--- src/rtl/sdram_pkg.sv ---
// sdram_pkg: shared state and command encodings for the SDRAM frame-buffer path
//   arb_state_t : one-hot arbiter states (AREF reported as 0011)
//   sdram_cmd_t : SDRAM command codes {cs_n, ras_n, cas_n, we_n} used by the engines
//   REF_CYC_DEF : default refresh interval (7.8 us at 100 MHz)
package sdram_pkg;
    typedef enum logic [3:0] {
        INIT  = 4'b0001,
        IDLE  = 4'b0010,
        AREF  = 4'b0011,
        WRITE = 4'b0100,
        READ  = 4'b1000
    } arb_state_t;
    typedef enum logic [3:0] {
        CMD_NOP  = 4'b0111,
        CMD_ACT  = 4'b0011,
        CMD_WR   = 4'b0100,
        CMD_RD   = 4'b0101,
        CMD_BSTP = 4'b0110,
        CMD_PR   = 4'b0010,
        CMD_AR   = 4'b0001,
        CMD_LMR  = 4'b0000
    } sdram_cmd_t;
    localparam int REF_CYC_DEF = 780;
endpackage

--- src/rtl/sdram_ref_timer.sv ---
// sdram_ref_timer: auto-refresh interval timer with pending and sticky overrun flags
//   sclk, rst      : clock, async active-high reset
//   run            : count enable; counter held at 0 while low
//   aref_done      : refresh finished (already qualified by the AREF state)
//   ref_pending    : refresh due, set on wrap, cleared by aref_done
//   ref_overrun    : sticky, interval expired while a refresh was still pending
module sdram_ref_timer
    import sdram_pkg::*;
#(
    parameter int REF_CYC = REF_CYC_DEF,
    parameter int CNT_W   = 10
) (
    input  logic sclk,
    input  logic rst,
    input  logic run,
    input  logic aref_done,
    output logic ref_pending,
    output logic ref_overrun
);
    logic [CNT_W-1:0] cnt;
    logic             wrap;
    assign wrap = run && cnt == CNT_W'(REF_CYC - 1);
    always_ff @(posedge sclk or posedge rst) begin
        if (rst) begin
            cnt         <= '0;
            ref_pending <= 1'b0;
            ref_overrun <= 1'b0;
        end else begin
            cnt         <= (!run || wrap) ? '0 : cnt + 1'b1;
            // a wrap re-arms the request even when the previous refresh finishes on the same edge
            ref_pending <= wrap | (ref_pending & ~aref_done);
            if (wrap && ref_pending && !aref_done)
                ref_overrun <= 1'b1;
        end
    end
endmodule

--- src/rtl/sdram_arb.sv ---
// sdram_arb: grants the SDRAM command bus to refresh, camera write or display read
//   sclk, rst                 : clock, async active-high reset
//   init_done                 : power-up sequence complete (only looked at in INIT)
//   wr_req/rd_req             : burst pending levels from write/read engines
//   wr_done/rd_done/aref_done : one-cycle release pulses, honoured only in the matching state
//   wr_en/rd_en/aref_en       : registered one-hot grants
//   ref_pending/ref_overrun   : refresh due / sticky missed-refresh error
//   arb_state                 : current state (one-hot, AREF = 0011)
// Macro SDRAM_ARB_RR_EN: round-robin between write and read; default is write-over-read priority.
module sdram_arb
    import sdram_pkg::*;
#(
    parameter int REF_CYC = REF_CYC_DEF,
    parameter int CNT_W   = 10
) (
    input  logic       sclk,
    input  logic       rst,
    input  logic       init_done,
    input  logic       wr_req,
    input  logic       wr_done,
    input  logic       rd_req,
    input  logic       rd_done,
    input  logic       aref_done,
    output logic       wr_en,
    output logic       rd_en,
    output logic       aref_en,
    output logic       ref_pending,
    output logic       ref_overrun,
    output logic [3:0] arb_state
);
    arb_state_t state, nxt;
    logic       pick_wr;
    sdram_ref_timer #(.REF_CYC(REF_CYC), .CNT_W(CNT_W)) u_timer (
        .sclk        (sclk),
        .rst         (rst),
        .run         (state != INIT),
        .aref_done   (state == AREF && aref_done),
        .ref_pending (ref_pending),
        .ref_overrun (ref_overrun)
    );
`ifdef SDRAM_ARB_RR_EN
    logic last_wr;
    // on a tie, serve whichever side was not served last
    assign pick_wr = wr_req && !(rd_req && last_wr);
    always_ff @(posedge sclk or posedge rst) begin
        if (rst)
            last_wr <= 1'b0;
        else if (nxt == WRITE || nxt == READ)
            last_wr <= nxt == WRITE;
    end
`else
    assign pick_wr = wr_req;
`endif
    always_comb begin
        nxt = state;
        case (state)
            INIT:    nxt = init_done ? IDLE : INIT;
            IDLE:    nxt = ref_pending ? AREF : pick_wr ? WRITE : rd_req ? READ : IDLE;
            AREF:    nxt = aref_done ? IDLE : AREF;
            WRITE:   nxt = wr_done ? IDLE : WRITE;
            READ:    nxt = rd_done ? IDLE : READ;
            default: nxt = INIT;
        endcase
    end
    always_ff @(posedge sclk or posedge rst) begin
        if (rst) begin
            state   <= INIT;
            wr_en   <= 1'b0;
            rd_en   <= 1'b0;
            aref_en <= 1'b0;
        end else begin
            state   <= nxt;
            wr_en   <= nxt == WRITE;
            rd_en   <= nxt == READ;
            aref_en <= nxt == AREF;
        end
    end
    assign arb_state = state;
endmodule
--- config.mk ---
export PLATFORM = asap7
export DESIGN_NAME = sdram_arb
export DESIGN_NICKNAME = d
export VERILOG_FILES = /design/src/rtl/sdram_pkg.sv /design/src/rtl/sdram_ref_timer.sv /design/src/rtl/sdram_arb.sv
export SDC_FILE = /design/constraint.sdc
export NUM_CORES = 1
export LEC_CHECK = 0
export BUFFER_PORTS_ARGS = -buffer_cell BUFx2_ASAP7_75t_R
export CAP_MARGIN = 20
export CORE_MARGIN = 1
export CORE_UTILIZATION = 45
export CORNER = BC
export DETAILED_ROUTE_END_ITERATION = 10
export PLACE_DENSITY = 0.67
export SYNTH_ARGS = -nofsm -noshare
export SYNTH_HDL_FRONTEND = slang
export SYNTH_SLANG_ARGS = --single-unit
--- constraint.sdc ---
# times in ps, capacitances in fF
create_clock -name sclk -period 520 [get_ports sclk]
set_input_delay 26 -clock sclk [delete_from_list [all_inputs] [get_ports sclk]]
set_output_delay 26 -clock sclk [all_outputs]
set_load 0.5 [all_outputs]
==> impl_metrics.env, run 1 <==
export IMPL_tightest_slew_ps=103
export IMPL_p_sw_share_pct=38.2
export IMPL_tns_ps=0
export IMPL_hold_buffers=0
export IMPL_critical_path_max_fanout=6
export IMPL_dpl_cell_area_um2=15.8
export IMPL_p_sw_uw=66.6
export IMPL_ys_top_cells_by_count="DFFASRHQNx1, INVx1, NAND2x1"
export IMPL_dpl_worst_slack_ps=325
export IMPL_relSlewSlack_pct=67.8
export IMPL_cp_slowest_cell="DFFASRHQNx1"
export IMPL_drcViolationCount=0
export IMPL_cp_data_required_time_ps=540
export IMPL_port_buffer_count=16
export IMPL_min_period_ps=198
export IMPL_clk_latency_ps=32
export IMPL_wire_per_inst_um=1.34
export IMPL_cap_violations=0
export IMPL_nets=132
export IMPL_root_buffer="BUFx2"
export IMPL_grt_setup_unrepaired="false"
export IMPL_synth_top_area_cell="DFFASRHQNx1"
export IMPL_drive_gt1_share_pct=29.3
export IMPL_cp_end_kind="flip-flop"
export IMPL_status="completed"
export IMPL_synthMostInstantiatedCell="DFFASRHQNx1"
export IMPL_clkSinkCount=17
export IMPL_dieArea_um2=54.4
export IMPL_cts_htree_levels=1
export IMPL_ys_types=24
export IMPL_die_height_um=7.38
export IMPL_async_reset_ff_share_pct=100
export IMPL_grt_pass1_wl_um=362
export IMPL_grt_max_degree=18
export IMPL_crit_path_max_incr_delay_ps=58
export IMPL_grt_overflow=0
export IMPL_cts_tree="done"
export IMPL_synth_area_um2=13.0
export IMPL_cpLargestDelayFamily="simple AND/OR/NAND/NOR gates"
export IMPL_grt_pass1_vias=844
export IMPL_die_width_um=7.38
export IMPL_cts_setup_buffers=0
export IMPL_ant_nets=0
export IMPL_achievable_frequency_ghz=5.06
export IMPL_synth_area_leaders="DFFASRHQNx1, NAND2x1, INVx1"
export IMPL_n_antenna_cell=0
export IMPL_setup_viol=0
export IMPL_vias=895
export IMPL_arrival_ps=218
export IMPL_numCtsBuffers=3
export IMPL_clk_path_buf_depth=2
export IMPL_p_comb_share_pct=44.2
export IMPL_synth_seq_cells=17
export IMPL_critPathLaunchType="flip-flop"
export IMPL_syn_to_final_growth_pct=23.4
export IMPL_track_usage_pct=5.45
export IMPL_core_area_um2=27.4
export IMPL_start_util_pct=47.4
export IMPL_ys_flop_type="DFFASRHQNx1"
export IMPL_crit_type="reg -> reg"
export IMPL_fin_area_um2=16.1
export IMPL_nFillCells=174
export IMPL_path_clk_slew_ps=20
export IMPL_ctsResizeCount=0
export IMPL_hpwl_um=175
export IMPL_routed_via_density=5.56
export IMPL_drv_slew=0
export IMPL_place_gp_congestion=0.502
export IMPL_dp_cells=157
export IMPL_routed_wl_um=216
export IMPL_final_cells=161
export IMPL_hold_viol=0
export IMPL_netlist_instances=90
export IMPL_yosysSeqAreaShare_pct=49.6
export IMPL_crit_buf_inv=0
export IMPL_post_route_period_util_pct=38.0
export IMPL_power_frac_seq_pct=41.5
export IMPL_clockPowerShare_pct=14.3
export IMPL_io_pins=17
export IMPL_syn_avg_cell_area_um2=0.145
export IMPL_ir_drop_uv=3660
export IMPL_path_cells="OR5x1, OR4x1, XOR2x2, AND2x4"
export IMPL_leakage_uw=0.00710
export IMPL_yosysTopAreaCellShare_pct=49.6
export IMPL_rows=19
export IMPL_finalWorstSetupSlack_ps=322
export IMPL_drtPass1Iterations=3
export IMPL_hp_class="in -> reg"
export IMPL_p_per_area_nw_per_um2=10900
export IMPL_intPower_uw=108
export IMPL_yosys_warnings=1
export IMPL_drtIter0Drc=13
export IMPL_finClkSkew_ps=2.67
[logic make-up after synthesis]
logic type	share of synthesized area [%]
simple gates	25.0
flops	49.6
buf+inv	6.39
compound gates	13.8
xor+xnor	4.93
other cells	0.336
[worst paths after layout]
check	start	to	slack [ps]	cells past startpoint
setup / recovery	u_timer.cnt[0]	u_timer.cnt[8]	322	4
hold / removal	wr_req	arb_state[2]	7	2
setup reg to reg	u_timer.cnt[0]	u_timer.cnt[8]	322	4
hold reg to reg	u_timer.ref_overrun	u_timer.ref_overrun	38	1
max in group asynchronous	rst	arb_state[0]	463	2
min in group asynchronous	rst	u_timer.cnt[8]	13	2
[flip-flops by register name, indices dropped and copies added, names as in the netlist]
name,flops
arb_state,3
aref_en,1
rd_en,1
u_timer.cnt,10
u_timer.ref_overrun,1
u_timer.ref_pending,1
[metrics by stage]
stage	hold WS, ps	power (uW)	utilization, %
6_report	7.48	174	58.5
5_1_grt	6.06	181	58.5
4_1_cts	6.91	175	58.5
3_5_place_dp	37.8	150	57.5
3_3_place_gp	37.6	150	57.5
2_1_floorplan	28.0	136	-
[layout make-up]
type                       instances  area, um^2  share of cell area (%)
tap                               38        1.11                    6.90
clock buffer                       4       0.292                    1.82
sequential                        17        6.44                    40.1
timing repair buffer              16        1.17                    7.27
multi-input combinational         55        5.69                    35.4
tie                               17       0.744                    4.63
inverter                          14       0.612                    3.81
[cells in the final DEF, fill, tap and decap left out, types with 3 or more instances in the layout]
cell type / synthesis / routed
INVx1: 14 / 14
AND3x1: 6 / 6
OR3x1: 5 / 5
AND2x2: 4 / 4
AO32x1: 3 / 3
OAI21x1: 5 / 5
DFFASRHQNx1: 17 / 17
AO21x1: 3 / 3
NAND2x1: 8 / 8
BUFx2: 3 / 20
TIEHIx1: 1 / 17
[power by group through the flow]
stage / clock network, uW / logic [uW] / registers, uW
after detailed placement: 0 / 76.9 / 73.5
after floorplan: 0 / 66.1 / 69.6
final: 25.0 / 77.0 / 72.3
after CTS: 25.6 / 77.5 / 72.2
after global placement: 0 / 76.8 / 72.7
after global routing: 26.8 / 81.2 / 73.4
[layer usage]
metal  global-route usage [%]  routed length [um]  up-vias  share of wire [%]
M1                          -                   -      351                  -
M2                       12.0                  83      494                 38
M3                       10.3                 107       44                 50
M4                       3.03                  21        6                9.7
M5                       1.63                   4        0                1.9
M6                          0                   0        0                  0
M7                          0                   0        -                  0
No activity file was read; power rests on OpenSTA's default activity.
==> run 2: changes to the inputs <==
==> constraint.sdc (replaced) <==
# times in ps, capacitances in fF
create_clock -name sclk -period 195 [get_ports sclk]
set_input_delay 9.75 -clock sclk [delete_from_list [all_inputs] [get_ports sclk]]
set_output_delay 9.75 -clock sclk [all_outputs]
set_load 0.5 [all_outputs]
==> run 2 against run 1 <==
Global-route usage grew 0.47 points. Fmax up 11%. Die area stayed put. Clock power rose to 2.7 times the previous value. Wire length up 6.5%.
==> impl_metrics.env, run 2 (synthesized netlist as in run 1, its figures left out) <==
export IMPL_root_buffer="BUFx2"
export IMPL_r2r_slack_ps=17
export IMPL_cts_htree_levels=1
export IMPL_min_period_ps=178
export IMPL_hpwl_um=184
export IMPL_cp_data_required_time_ps=215
export IMPL_dpl_cell_area_um2=16.5
export IMPL_reg2reg_depth=4
export IMPL_routed_wl_um=230
export IMPL_fin_area_um2=17.1
export IMPL_grt_pass1_vias=979
export IMPL_drt_m2_wl_um=81
export IMPL_worstHoldEndpoint="arb_state[1]"
export IMPL_tns_ps=0
export IMPL_p_per_area_nw_per_um2=29100
export IMPL_hold_path_startpoint="wr_done"
export IMPL_relSlewSlack_pct=87.3
export IMPL_grt_pass1_wl_um=394
export IMPL_hold_viol=0
export IMPL_grt_setup_unrepaired="false"
export IMPL_numCtsBuffers=3
export IMPL_fin_util_pct=62.4
export IMPL_start_util_pct=47.4
export IMPL_m4_length_um=20
export IMPL_top_register="u_timer.cnt"
export IMPL_path_clk_slew_ps=20
export IMPL_vias=930
export IMPL_clk_path_buf_depth=2
export IMPL_ir_drop_uv=8100
export IMPL_r2r_start="u_timer.cnt[4]"
export IMPL_cp_end_kind="flip-flop"
export IMPL_tightest_slew_ps=40.7
export IMPL_core_area_um2=27.4
export IMPL_die_height_um=7.38
export IMPL_grt_overflow=0
export IMPL_track_usage_pct=5.92
export IMPL_grt_max_degree=18
export IMPL_routed_via_density=5.34
export IMPL_drtPass1Iterations=2
export IMPL_achievable_frequency_ghz=5.61
export IMPL_whs_path_depth=3
export IMPL_finalWorstSetupSlack_ps=16.6
export IMPL_hp_class="in -> reg"
export IMPL_arrival_ps=199
export IMPL_rows=19
export IMPL_setup_viol=0
export IMPL_status="completed"
export IMPL_clkSinkCount=17
export IMPL_drive_gt1_share_pct=36.0
export IMPL_drtIter0Drc=9
export IMPL_post_route_period_util_pct=91.5
export IMPL_ant_nets=0
export IMPL_io_pins=17
export IMPL_n_antenna_cell=0
export IMPL_nets=145
export IMPL_crit_type="reg -> reg"
export IMPL_final_common_cell="BUFx2"
export IMPL_drv_slew=0
export IMPL_dieArea_um2=54.4
export IMPL_leakage_uw=0.00824
export IMPL_wire_per_inst_um=1.32
export IMPL_clk_latency_ps=32
export IMPL_die_width_um=7.38
export IMPL_final_cell_mix="BUFx2, DFFASRHQNx1, TIEHIx1, INVx1"
export IMPL_r2r_end="u_timer.cnt[8]"
export IMPL_ctsResizeCount=0
export IMPL_syn_to_final_growth_pct=31.6
export IMPL_finClkSkew_ps=2.56
export IMPL_drcViolationCount=0
export IMPL_cts_tree="done"
export IMPL_critical_path_max_fanout=4
export IMPL_largest_reg_flops=10
export IMPL_dpl_worst_slack_ps=19.2
export IMPL_cts_setup_buffers=0
export IMPL_port_buffer_count=16
export IMPL_dr_wl_m3_um=121
export IMPL_place_gp_congestion=0.503
export IMPL_cap_violations=0
export IMPL_critPathLaunchType="flip-flop"
[run 2: timing repair]
action / in CTS / in global routing
endpoints found under the hold margin: 19 / 0
hold buffers: 5 / 0
endpoints found under the setup margin: 0 / 0
[run 2: cell type report]
class	count	area, um^2
Inverter	14	0.612
Multi-Input combinational cell	55	5.69
Clock buffer	4	0.292
Timing Repair Buffer	29	2.23
Tie cell	17	0.744
Tap cell	38	1.11
Fill cell	146	10.3
Sequential cell	17	6.44
[run 2: power by group]
| part | total [uW] | leakage, uW | switching (uW) | internal, uW |
|---|---|---|---|---|
| clock | 67.2 | 0.000174 | 39.8 | 27.4 |
| combinational | 258 | 0.00625 | 117 | 140 |
| sequential | 173 | 0.00182 | 27.3 | 145 |
| total | 498 | 0.00824 | 184 | 313 |
[run 2: through the flow]
stage / instances / total power (uW) / hold WS, ps
2_1_floorplan: 106 / 362 / 11.7
3_3_place_gp: 165 / 426 / 27.8
3_5_place_dp: 165 / 428 / 27.8
4_1_cts: 174 / 500 / 1.33
5_1_grt: 174 / 516 / 0.347
6_report: 174 / 498 / 1.95
[run 2: metal layers]
| metal | track usage [%] | up-vias | share of wire (%) |
|---|---|---|---|
| M1 | - | 377 | - |
| M2 | 11.1 | 491 | 35 |
| M3 | 13.3 | 53 | 53 |
| M4 | 2.47 | 9 | 8.7 |
| M5 | 1.79 | 0 | 2.6 |
| M6 | 0 | 0 | 0 |
| M7 | 0 | - | 0 |
[run 2: worst max path at each step]
stage | start | endpoint | slack, ps | depth (start not counted)
6_report | u_timer.cnt[4] | u_timer.cnt[8] | 17 | 4
5_1_grt | u_timer.cnt[4] | u_timer.cnt[8] | 13 | 4
4_1_cts | u_timer.cnt[4] | u_timer.cnt[8] | 16 | 4
3_5_place_dp | u_timer.cnt[4] | u_timer.cnt[8] | 19 | 4
3_3_place_gp | u_timer.cnt[4] | u_timer.cnt[8] | 22 | 4
2_1_floorplan | u_timer.cnt[0] | u_timer.cnt[8] | 7 | 4
[run 2: critical path, cell delays in order (launching register included)]
cell and delay, ps:
DFFASRHQNx1 49, OR5x1 38, OR4x1 37, XOR2x2 29, AND2x4 13
